<file path="config.mk">
export PLATFORM = ihp-sg13g2
export DESIGN_NAME = sha256_word_accumulator
export DESIGN_NICKNAME = d
export VERILOG_FILES = /design/src/rtl/sha256_word_accumulator.sv
export SDC_FILE = /design/constraint.sdc
export NUM_CORES = 1
export LEC_CHECK = 0
export BUFFER_PORTS_ARGS = -buffer_cell sg13g2_buf_2
export CAP_MARGIN = 20
export CELL_PAD_IN_SITES_DETAIL_PLACEMENT = 0
export CELL_PAD_IN_SITES_GLOBAL_PLACEMENT = 1
export CORE_MARGIN = 18
export CORE_UTILIZATION = 30
export CTS_CLUSTER_SIZE = 5
export DETAILED_ROUTE_END_ITERATION = 16
export PLACE_DENSITY = 0.7
export SKIP_CTS_REPAIR_TIMING = 1
export SLEW_MARGIN = 20
export SYNTH_ARGS = -nofsm -noshare
export SYNTH_HDL_FRONTEND = slang
export SYNTH_SLANG_ARGS = --single-unit
export TNS_END_PERCENT = 20
</file>
<file path="constraint.sdc">
create_clock -name clk -period 2.85 [get_ports clk]
set_clock_uncertainty 0.15 [all_clocks]
set_input_delay 0.1425 -clock clk [delete_from_list [all_inputs] [get_ports clk]]
set_output_delay 0.1425 -clock clk [all_outputs]
set_load 0.05 [all_outputs]
</file>
<file path="src/rtl/sha256_word_accumulator.sv">
// ---------------------------------------------------------------------------
// sha256_word_accumulator
//
// Sequential multi-operand adder (modulo 2^WIDTH) for the SHA-256 datapath,
// typically used to form T1 = h + S1(e) + Ch(e,f,g) + K[t] + W[t].
// NOPS operand words are taken one per cycle over a valid/ready handshake.
// The final sum is then held until the downstream stage takes it.
//
// Handshake semantics: a transfer happens on a rising edge where both valid
// and ready are high. Ready never depends on valid. A producer holds
// valid/data until the transfer. OutValid stays high, with Sum stable, until
// OutReady is sampled high, Abort is asserted, or reset occurs.
//
// Parameters:
//   WIDTH  operand/sum width in bits (default 32)
//   NOPS   operands per sum, 2..16 (default 5)
//
// Ports:
//   clk        rising-edge clock
//   rst_n      asynchronous active-low reset
//   InValid    operand valid
//   InReady    block can accept an operand (low in DONE or while Abort)
//   Operand    operand word
//   Abort      synchronous flush of any partial or held sum
//   OutValid   Sum is valid
//   OutReady   downstream takes Sum
//   Sum        accumulated result (always drives the accumulator)
//   OpCount    operands accepted into the current sum
//   CarryCount discarded carry-outs of the current sum
//              (present only with SHA256_ACC_CARRY_COUNT_EN)
//
// Optional feature macro: SHA256_ACC_CARRY_COUNT_EN
// ---------------------------------------------------------------------------
module sha256_word_accumulator #(
    parameter int WIDTH = 32,
    parameter int NOPS  = 5
) (
    input  logic                      clk,
    input  logic                      rst_n,
    input  logic                      InValid,
    output logic                      InReady,
    input  logic [WIDTH-1:0]          Operand,
    input  logic                      Abort,
    output logic                      OutValid,
    input  logic                      OutReady,
    output logic [WIDTH-1:0]          Sum,
    output logic [$clog2(NOPS+1)-1:0] OpCount
`ifdef SHA256_ACC_CARRY_COUNT_EN
    ,
    output logic [$clog2(NOPS)-1:0]   CarryCount
`endif
);

    localparam int CW = $clog2(NOPS + 1);

    typedef enum logic [1:0] {
        IDLE  = 2'd0,
        ACCUM = 2'd1,
        DONE  = 2'd2
    } state_t;

    state_t           state, state_nx;
    logic [WIDTH-1:0] acc, acc_nx;
    logic [CW-1:0]    cnt, cnt_nx;
    logic             accept;

    // Ripple chain of full-adder cells: word result plus final carry-out.
    logic [WIDTH:0]   carry;
    logic [WIDTH-1:0] add_sum;

    always_comb begin
        carry   = '0;
        add_sum = '0;
        for (int i = 0; i < WIDTH; i++) begin
            add_sum[i]   = acc[i] ^ Operand[i] ^ carry[i];
            carry[i+1]   = (acc[i] & Operand[i]) | (carry[i] & (acc[i] ^ Operand[i]));
        end
    end

    // Abort gates ready so a simultaneous operand is never counted.
    assign InReady  = (state != DONE) & ~Abort;
    assign accept   = InValid & InReady;
    assign OutValid = (state == DONE);
    assign Sum      = acc;
    assign OpCount  = cnt;

    always_comb begin
        state_nx = state;
        acc_nx   = acc;
        cnt_nx   = cnt;
        if (Abort) begin
            state_nx = IDLE;
            acc_nx   = '0;
            cnt_nx   = '0;
        end else begin
            case (state)
                IDLE: begin
                    if (accept) begin
                        acc_nx   = Operand;
                        cnt_nx   = CW'(1);
                        state_nx = ACCUM;
                    end
                end
                ACCUM: begin
                    if (accept) begin
                        acc_nx = add_sum;
                        cnt_nx = cnt + CW'(1);
                        if (cnt + CW'(1) == CW'(NOPS)) begin
                            state_nx = DONE;
                        end
                    end
                end
                DONE: begin
                    // Acc is kept so Sum still shows the last result in IDLE.
                    if (OutReady) begin
                        state_nx = IDLE;
                        cnt_nx   = '0;
                    end
                end
                default: begin
                    state_nx = IDLE;
                end
            endcase
        end
    end

    always_ff @(posedge clk or negedge rst_n) begin
        if (!rst_n) begin
            state <= IDLE;
            acc   <= '0;
            cnt   <= '0;
        end else begin
            state <= state_nx;
            acc   <= acc_nx;
            cnt   <= cnt_nx;
        end
    end

`ifdef SHA256_ACC_CARRY_COUNT_EN
    localparam int CCW = $clog2(NOPS);

    logic [CCW-1:0] cc, cc_nx;

    always_comb begin
        cc_nx = cc;
        if (Abort) begin
            cc_nx = '0;
        end else if (accept && state == IDLE) begin
            cc_nx = '0;
        end else if (accept && state == ACCUM && carry[WIDTH]) begin
            cc_nx = cc + CCW'(1);
        end
    end

    always_ff @(posedge clk or negedge rst_n) begin
        if (!rst_n) begin
            cc <= '0;
        end else begin
            cc <= cc_nx;
        end
    end

    assign CarryCount = cc;
`endif

endmodule

</file>
* After elaboration in Yosys (flattened, before gate mapping)
Cells that the tools add are included.
** Operators by class
- $add $sub $neg :: 1
- Equal/unequal tests :: 8
- Mux-type cells :: 15
- Bitwise gates (word level) :: 157
- Reduce and logical (&&, ||, !) cells :: 6
** Operators by type and width (count)
- 32-bit 2-to-1 mux :: 3
- 32-bit case mux with 2 select lines :: 1
- 1-bit bitwise AND :: 63
- 1-bit XOR :: 63
- 1-bit bitwise OR :: 30
- 3-bit 2-to-1 mux :: 4
- 2-bit 2-to-1 mux :: 5
- 3-bit != test, second input constant :: 3
- 3-bit case mux with 3 select lines :: 1
- 4-bit AND reduction :: 2
- 2-bit case mux with 3 select lines :: 1
- 4-bit nonzero test :: 1
- 3-bit by 1-bit adder with 3-bit output, second input constant :: 1
- 3-bit == test, second input constant :: 1
- 3-bit by 2-bit != test with 1-bit output, second input constant :: 1
- 3-bit AND reduction :: 1
- 3-bit nonzero test :: 1
- 2-bit by 1-bit == test with 1-bit output, second input constant :: 1
- 2-bit == test, second input constant :: 1
- 2-bit logical NOT :: 1
- 2-bit != test, second input constant :: 1
- 1-bit NOT :: 1
** Word-level totals
- Register bits :: 37
- Bits of input ports :: 37
- Output and inout port bits :: 37
- Word-level logic and storage cells :: 190

* Longest topological paths before layout
Gate-level depths: netlist of the first run.
- Depth in word-level cells :: 65
- Gate-level depth with buffers :: 20
- Gate-level depth less buffers :: 17

* Least setup slack after synthesis of the first run
Ideal clock, no wire load.
- Path kind :: flip-flop to flip-flop
- From :: register acc[1] (netlist: Sum[1])
- To :: register acc[30] (netlist: Sum[30])
- Arrival time :: 2.503 ns
- Data required time :: 2.573 ns
- Setup slack :: 0.071 ns
- Stages on the path, launching flop included :: 19
- Buffers on the path :: 1
- Clock period less this slack :: 2.779 ns
- Path through :: dfrbpq_1 > a22oi_1 > nor2_2 > a221oi_1 > or4_2 > a221oi_1 > a21o_2 > a21o_1 > buf_4 > o21ai_1 > nand4_1 > a22oi_1 > nor2_1 > a221oi_1 > nor3_1 > o21ai_1 > xnor2_1 > a21oi_1 > o21ai_1
** On the way
- Longest elaborated chain between the ends :: 63
- Elaborated cells on any way between the ends :: 64
- Classes of those cells :: 3 x mux; 61 x bitwise
** RTL lines
- start: declaration :: RTL line 63 : logic [WIDTH-1:0] acc, acc_nx;
- start signal: assignment :: RTL line 134 : acc <= acc_nx;
- 1-bit XOR :: RTL line 76 : carry[i+1] = (acc[i] & Operand[i]) | (carry[i] & (acc[i] ^ Operand[i]));
- 1-bit bitwise AND :: RTL line 76
- 1-bit bitwise OR (*) :: RTL line 76
- 1-bit bitwise AND (*) :: RTL line 76
- 1-bit bitwise OR (*) :: RTL line 76
- 1-bit bitwise AND (*) :: RTL line 76
- 1-bit bitwise OR (*) :: RTL line 76
- 1-bit bitwise AND (*) :: RTL line 76
- [47 not listed]
- 1-bit bitwise AND (*) :: RTL line 76
- 1-bit bitwise OR (*) :: RTL line 76
- 1-bit bitwise AND (*) :: RTL line 76
- 1-bit bitwise OR (*) :: RTL line 76
- 1-bit XOR (*) :: RTL line 75 : add_sum[i] = acc[i] ^ Operand[i] ^ carry[i];
- 32-bit 2-to-1 mux (*) :: RTL line 105 : if (accept) begin
- 32-bit case mux with 2 select lines (*) :: RTL line 96 : case (state)
- 32-bit 2-to-1 mux (*) :: RTL line 91 : if (Abort) begin
Mark *: on every way between the ends. The rest lies on a longest branch, timed or not. The select of a mux whose other input is x is not followed.
A chain may end at the register's enable or synchronous reset.

* Worst setup path after layout of the first run
- From :: register acc[5] (netlist: Sum[5])
- To :: register acc[31] (netlist: Sum[31])
** On the way
- Longest elaborated chain between the ends :: 57
- Elaborated cells on any way between the ends :: 58
- Classes of those cells :: 3 x mux; 55 x bitwise
** RTL lines (RTL line)
- 1-bit XOR :: 76
- 1-bit bitwise AND :: 76
- 1-bit bitwise OR (*) :: 76
- 1-bit bitwise AND (*) :: 76
- 1-bit bitwise OR (*) :: 76
- 1-bit bitwise AND (*) :: 76
- 1-bit bitwise OR (*) :: 76
- 1-bit bitwise AND (*) :: 76
- [41 not listed]
- 1-bit bitwise AND (*) :: 76
- 1-bit bitwise OR (*) :: 76
- 1-bit bitwise AND (*) :: 76
- 1-bit bitwise OR (*) :: 76
- 1-bit XOR (*) :: 75
- 32-bit 2-to-1 mux (*) :: 105
- 32-bit case mux with 2 select lines (*) :: 96
- 32-bit 2-to-1 mux (*) :: 91
Marks and branches as above.

==> results of run 1 <==
==> routing by layer <==
layer	up-vias	share of wire [%]	GRT usage (%)
Metal5	-	0	0
Metal3	77	43	9.58
Metal1	1934	-	-
Metal4	0	2.9	0.109
Metal2	1651	54	15.1
==> per-stage QoR <==
stage          setup slack [ns]  power (mW)  setup TNS, ns  hold slack, ns  instances
4_1_cts                 -0.0488        1.55        -0.0945         -0.0231        578
6_report                -0.0158        1.56        -0.0304          0.0127        607
3_5_place_dp            -0.0333        1.16        -0.0609           0.154        566
5_1_grt                  -0.186        1.64         -0.725        0.000762        607
2_1_floorplan            0.0705        1.06              0          0.0895        499
3_3_place_gp             0.0360        1.15              0           0.153        566
==> power breakdown <==
group / internal, mW / switching (mW) / total (mW)
Sequential: 0.751 / 0.0349 / 0.786
Combinational: 0.147 / 0.241 / 0.388
Clock: 0.235 / 0.150 / 0.386
Total: 1.13 / 0.426 / 1.56
==> layout make-up <==
type	instances	area share (%)
multi-input combinational	397	54.1
clock buffer	9	2.93
inverter	26	1.96
sequential	37	25.2
clock inverter	3	0.226
timing repair buffer	135	15.6
==> state kept, by name, indices dropped and copies added, names as in the netlist <==
register / count
Sum: 32
OpCount: 3
state: 2
==> cells by family after synthesis <==
logic type	Yosys count
simple gates	209
xor+xnor	52
flops	37
compound gates	136
buf+inv	65
==> how the worst max path moves through the flow <==
stage | from | to | slack (ns) | depth (start not counted)
after floorplan | Sum[1]$_DFFE_PN0P_ | Sum[30]$_DFFE_PN0P_ | 0.07 | 18
after global placement | Operand[0] | Sum[30]$_DFFE_PN0P_ | 0.04 | 18
after detailed placement | Operand[0] | Sum[31]$_DFFE_PN0P_ | -0.03 | 18
after CTS | Sum[5]$_DFFE_PN0P_ | Sum[30]$_DFFE_PN0P_ | -0.05 | 17
after global routing | Sum[5]$_DFFE_PN0P_ | Sum[31]$_DFFE_PN0P_ | -0.19 | 20
final | Sum[5]$_DFFE_PN0P_ | Sum[31]$_DFFE_PN0P_ | -0.02 | 19
==> cells in the final DEF, fill, tap and decap left out, types with 2 or more instances in the layout <==
cell             count
sg13g2_buf_2        75
sg13g2_o21ai_1      72
sg13g2_nand2_1      68
sg13g2_buf_1        59
sg13g2_nor2_1       47
sg13g2_xnor2_1      37
sg13g2_a21oi_1      33
sg13g2_dfrbpq_1     31
sg13g2_inv_1        29
sg13g2_nor3_1       16
sg13g2_xor2_1       15
sg13g2_and2_1       14
sg13g2_a22oi_1      13
sg13g2_nand3_1      10
sg13g2_a21o_1        9
sg13g2_buf_8         9
sg13g2_nand2b_1      8
sg13g2_a221oi_1      7
sg13g2_or2_1         7
sg13g2_dfrbpq_2      6
sg13g2_nor2b_1       6
sg13g2_nand4_1       6
sg13g2_nor4_1        5
sg13g2_nor2_2        4
sg13g2_nand3b_1      4
sg13g2_nor4_2        3
sg13g2_or3_1         3
sg13g2_a21o_2        2
sg13g2_or4_2         2
sg13g2_or3_2         2
==> impl_results.rst, run 1 <==
.. list-table::
   :header-rows: 1

   * - Metric
     - Value
   * - Number of nets in the layout
     - approximately 640
   * - Root Buffer Master
     - sg13g2_buf_8
   * - Final setup viols
     - 2
   * - Reg-to-Reg End
     - Sum[31]$_DFFE_PN0P_
   * - Synthesis-to-layout area growth
     - 15.6%
   * - Average wire length per cell after detail routing
     - 24.6 um
   * - Worst-path fanout max
     - 8
   * - Endpoint type of the worst setup path
     - flop
   * - DR DRC count
     - 0
   * - GRT Util Overall
     - 6.03%
   * - Final instance area
     - 7230 um2
   * - Kind of critical path
     - flop to flop
   * - Register cell area after layout
     - around 1800 um2
   * - Floorplan Core Area
     - 20100 um2
   * - Routed via count
     - 3662
   * - Clock-pin transition on the worst setup and hold timing paths
     - about 0.03 ns
   * - Startpoint of the worst-slack reg-to-reg timing path
     - Sum[5]$_DFFE_PN0P_
   * - Netlist area before placement
     - approximately 6300 um2
   * - Area occupied by multi-input gates
     - 3920 um2
   * - Gate family responsible for the most delay along the worst path
     - compound AO/OA/AOI/OAI gates
   * - Min Tclk post-route
     - around 2.9 ns
   * - Pins over their fanout limit
     - 0
   * - Total power density per cell area
     - 216 nW/um2
   * - Post-synthesis compound-gate area fraction
     - 21.4%
   * - Routed WL
     - between 10 and 15 mm
   * - Synth Warn #
     - 1
   * - Result of the run
     - complete, but fails checks
   * - Dominant cells by area after synthesis
     - sg13g2_dfrbpq_1, sg13g2_o21ai_1, sg13g2_xnor2_1, sg13g2_nand2_1, sg13g2_nor2_1
   * - Largest net degree at the start of global routing
     - 9
   * - Mux cell area share after synthesis
     - 0%
   * - Detailed-router iteration count before antenna repair
     - 4
   * - Number of library cell types mapped by synthesis
     - 31
   * - Worst Slack Setup Final
     - -0.0158 ns
   * - Seq/Total Area, Yosys
     - 29.0%
   * - Required time of the critical path
     - between 2 and 3 ns
   * - Number of sinks driven by the clock tree
     - 37
   * - Max-slew violations
     - 0
   * - Util after Layout
     - around 36%
   * - Vias in the first global route
     - around 3.6k
   * - Simple-gate portion of the synthesized area
     - between 20% and 30%
   * - Worst min path class
     - primary input to asynchronous set/reset pin
   * - Worst-case register-to-register setup slack
     - -0.02 ns
   * - Standard cell area after detailed placement
     - between 6000 and 7000 um2
   * - Number of antenna violations at the first check in global routing
     - 0
   * - Wire length of the first global-routing pass
     - about 23 mm
   * - Vertical extent of the die
     - approximately 180 um
   * - Antenna diode instance count
     - 0
   * - Residual overflow from global routing
     - 0
   * - Ordered list of cells on the worst path
     - xnor2_1 -> nor4_2 -> a22oi_1 -> nand2b_2 -> a221oi_1 -> a21o_2 -> a21o_1 -> o21ai_1 -> nand4_1 -> buf_2 -> a22oi_1 -> nor2_2 -> a221oi_1 -> buf_1 -> o21ai_1 -> o21ai_1 -> a21o_1 -> a21o_1 -> nand3_1
   * - CTS max path bufs
     - 2
   * - Worst IR drop on VDD
     - 0.00226 V
   * - Weighted congestion reported at the end of routability-driven placement
     - roughly 0.5
   * - Area of the die
     - 32600 um2
   * - Post-DP HPWL
     - about 12 mm
   * - Crit path largest cell delay
     - 0.23 ns
   * - Count of final hold-check violations
     - 0
   * - R2R depth
     - 19
   * - Average cell area after synthesis
     - 12.5 um2
   * - Number of top-level pins
     - 74
   * - Row cnt
     - 37
   * - Post-Synthesis Cells
     - around 500
   * - Synth top cells by count
     - sg13g2_o21ai_1, sg13g2_nand2_1, sg13g2_nor2_1
   * - Synthesized flop and latch total
     - 37
   * - Final worst-path cycle share
     - 101%
   * - Total CTS buffers
     - 9
   * - Metal3 wire length
     - 6.46 mm
   * - Violated checks
     - negative setup slack
   * - DIE WIDTH
     - 180 um
   * - Number of buffers added on ports
     - 73
   * - Slew at the pin closest to its max-slew limit
     - approximately 0.34 ns
   * - Net count of the mapped netlist
     - 536
   * - Maximum operating frequency
     - between 300 and 400 MHz
   * - Fraction of synthesized cell area in xor and xnor cells
     - 12.1%
   * - DRT iter0 DRCs
     - 214
   * - Synth area leader
     - sg13g2_dfrbpq_1
   * - Cell at the slowest stage of the critical path
     - sg13g2_dfrbpq_2
   * - CTS tree
     - built
   * - Skew-Pair Late Insertion Delay
     - 0.17 ns
   * - Kind of start point of the critical path
     - flop
   * - Worst Path Arrival
     - 2.76 ns
   * - Post-DR vias/cell
     - roughly 6.0
   * - Fraction of layout instances using a drive strength above 1
     - approximately 17%
   * - Most common cell in the synthesized netlist
     - sg13g2_o21ai_1
   * - H-tree depth
     - 3
   * - Unrepaired setup endpoints after global routing
     - yes
   * - Fill cell instance count of the final layout
     - 1343
   * - Worst slew margin relative to its limit
     - between 80% and 90%
   * - Cell leakage power
     - about 830 nW
   * - Area share of the largest cell type after synthesis
     - 29.0%
   * - Tap cells
     - 0
   * - Synth Flop Type
     - sg13g2_dfrbpq_1
   * - Metal4 routed wirelength
     - between 400 and 500 um
   * - Number of buffer and inverter instances along the worst setup path
     - 2
   * - Length of routed wiring on Metal2
     - roughly 8.0 mm
   * - Dominant combinational cell family by area after synthesis
     - simple AND/OR/NAND/NOR gates
   * - Remaining number of nets flagged by the antenna check after routing
     - 0
   * - Max_cap viols
     - 0
   * - Starting density of the core
     - 31.1%
No activity file was read; power rests on OpenSTA's default activity.
==> run 2, diff against run 1 <==
- PLACE_DENSITY: 0.7 -> 0.65
==> impl_results.rst, run 2 (synthesis results as in run 1) <==
.. list-table::
   :header-rows: 1

   * - Metric
     - Value
   * - Number of nets in the layout
     - 630
   * - Min Tclk post-route
     - between 2 and 3 ns
   * - Area of the die
     - between 30000 and 40000 um2
   * - Antenna diode instance count
     - 0
   * - Skew-Pair Late Insertion Delay
     - 0.17 ns
   * - Origin of the worst min-delay path
     - Operand[30]
   * - Cell leakage power
     - 832 nW
   * - Root Buffer Master
     - sg13g2_buf_8
   * - Max-slew violations
     - 0
   * - Wire length of the first global-routing pass
     - 22.9 mm
   * - Worst min path class
     - primary input to flop
   * - Detailed-router iteration count before antenna repair
     - 4
   * - Final worst-path cycle share
     - a little over nine tenths
   * - Synthesis-to-layout area growth
     - 14.1%
   * - Reg-to-Reg End
     - Sum[30]$_DFFE_PN0P_
   * - Average wire length per cell after detail routing
     - roughly 24 um
   * - Instance count along the most critical hold path
     - 3
   * - Worst-path fanout max
     - 8
   * - Largest net degree at the start of global routing
     - 9
   * - Fraction of layout instances using a drive strength above 1
     - 17.7%
   * - Unrepaired setup endpoints after global routing
     - yes
   * - Final setup viols
     - 0
   * - R2R depth
     - 18
   * - Vias in the first global route
     - 3554
   * - Vertical extent of the die
     - 180 um
   * - Endpoint type of the worst setup path
     - flop
   * - Post-DP HPWL
     - 11.6 mm
   * - Maximum operating frequency
     - around 360 MHz
   * - Area occupied by multi-input gates
     - 3920 um2
   * - Pins over their fanout limit
     - 0
   * - Most common library cell in the layout ignoring fill and taps
     - sg13g2_buf_2
   * - DIE WIDTH
     - 180 um
   * - Metal4 routed wirelength
     - 230 um
   * - Number of antenna violations at the first check in global routing
     - 0
   * - Fill cell instance count of the final layout
     - 1384
   * - Number of top-level pins
     - 74
   * - CTS tree
     - built
   * - Total CTS buffers
     - 9
   * - Slew at the pin closest to its max-slew limit
     - 0.387 ns
   * - Worst-case register-to-register setup slack
     - 0.09 ns
   * - Kind of critical path
     - flop to flop
   * - Most used cells in the layout excluding fill and tap cells
     - sg13g2_buf_2, sg13g2_o21ai_1, sg13g2_nand2_1, sg13g2_nor2_1, sg13g2_buf_1
   * - DRT iter0 DRCs
     - 141
   * - Number of flip-flops in the largest register
     - 32
   * - Required time of the critical path
     - 2.76 ns
   * - Final instance area
     - 7150 um2
   * - Weighted congestion reported at the end of routability-driven placement
     - 0.502
   * - Worst Path Arrival
     - between 2 and 3 ns
   * - Tap cells
     - 0
   * - DR DRC count
     - 0
   * - Remaining number of nets flagged by the antenna check after routing
     - 0
   * - Standard cell area after detailed placement
     - 6760 um2
   * - CTS max path bufs
     - 2
   * - Kind of start point of the critical path
     - flop
   * - Starting density of the core
     - 31.1%
   * - Number of buffers added on ports
     - 73
   * - Routed WL
     - 14.6 mm
   * - Result of the run
     - finished clean
   * - Count of final hold-check violations
     - 0
   * - Total power density per cell area
     - 218 nW/um2
   * - Max_cap viols
     - 0
   * - H-tree depth
     - 3
   * - Metal3 wire length
     - 6.43 mm
   * - GRT Util Overall
     - 6.00%
   * - Worst slew margin relative to its limit
     - between 80% and 90%
   * - Clock-pin transition on the worst setup and hold timing paths
     - 0.03 ns
   * - Number of sinks driven by the clock tree
     - 37
   * - Worst hold endpoint
     - Sum[30]$_DFFE_PN0P_
   * - Routed via count
     - between 3k and 4k
   * - Overall power consumption
     - 1.56 mW
   * - Floorplan Core Area
     - 20100 um2
   * - Row cnt
     - 37
   * - Post-DR vias/cell
     - 5.99
   * - Register cell area after layout
     - 1820 um2
   * - Length of routed wiring on Metal2
     - 7.89 mm
   * - Residual overflow from global routing
     - 0
   * - Worst IR drop on VDD
     - 0.0164 V
   * - Startpoint of the worst-slack reg-to-reg timing path
     - Sum[5]$_DFFE_PN0P_
## run 2: layout make-up
type | count | area share (%)
timing repair buffer | 122 | 14.4
clock inverter | 3 | 0.229
inverter | 26 | 1.98
multi-input combinational | 397 | 54.9
sequential | 37 | 25.5
clock buffer | 9 | 2.97
## run 2: critical path: stages, from the launching register on
cell and delay, ns:
sg13g2_dfrbpq_2 0.22, sg13g2_nand2_1 0.07, sg13g2_a21oi_1 0.09, sg13g2_or4_2 0.25, sg13g2_nor2_1 0.07, sg13g2_a221oi_1 0.10, sg13g2_a21o_2 0.17, sg13g2_a21o_1 0.15
sg13g2_o21ai_1 0.13, sg13g2_nand4_1 0.18, sg13g2_a221oi_1 0.21, sg13g2_nor3_1 0.08, sg13g2_a221oi_1 0.14, sg13g2_nor3_2 0.09, sg13g2_o21ai_1 0.20, sg13g2_buf_1 0.12
sg13g2_o21ai_1 0.06, sg13g2_o21ai_1 0.10, sg13g2_o21ai_1 0.06
## run 2: worst max path at each step
| stage | from | endpoint | slack [ns] | depth (start not counted) |
|---|---|---|---|---|
| final | Sum[5]$_DFFE_PN0P_ | Sum[30]$_DFFE_PN0P_ | 0.09 | 18 |
| after global routing | Sum[1]$_DFFE_PN0P_ | Sum[31]$_DFFE_PN0P_ | -0.13 | 18 |
| after CTS | Sum[1]$_DFFE_PN0P_ | Sum[31]$_DFFE_PN0P_ | 0.02 | 17 |
| after detailed placement | Operand[0] | Sum[31]$_DFFE_PN0P_ | 0.005 | 18 |
| after global placement | Operand[0] | Sum[30]$_DFFE_PN0P_ | 0.05 | 18 |
| after floorplan | Sum[1]$_DFFE_PN0P_ | Sum[30]$_DFFE_PN0P_ | 0.07 | 18 |
## run 2: stage by stage
step / setup slack [ns] / TNS (ns) / util, % / instances / hold WS, ns
floorplan: 0.0705 / 0 / - / 499 / 0.0895
global placement: 0.0478 / 0 / 33.5 / 572 / 0.155
detailed placement: 0.00473 / 0 / 33.5 / 572 / 0.152
CTS: 0.0224 / 0 / 34.7 / 584 / -0.0149
global route: -0.130 / -0.321 / 35.5 / 594 / 0.0445
finish: 0.0903 / 0 / 35.5 / 594 / 0.0356
## run 2: per-layer routing
| layer | up-vias | part of all wire, % | global-route usage (%) |
|---|---|---|---|
| Metal1 | 1906 | - | - |
| Metal2 | 1598 | 54 | 14.9 |
| Metal3 | 56 | 44 | 9.70 |
| Metal4 | 0 | 1.6 | 0 |
| Metal5 | - | 0 | 0 |
## run 2: report_power, final
group          switching, mW  total, mW  internal (mW)
clock                  0.156      0.392          0.235
combinational          0.235      0.376          0.141
sequential            0.0368      0.788          0.751
total                  0.428       1.56           1.13
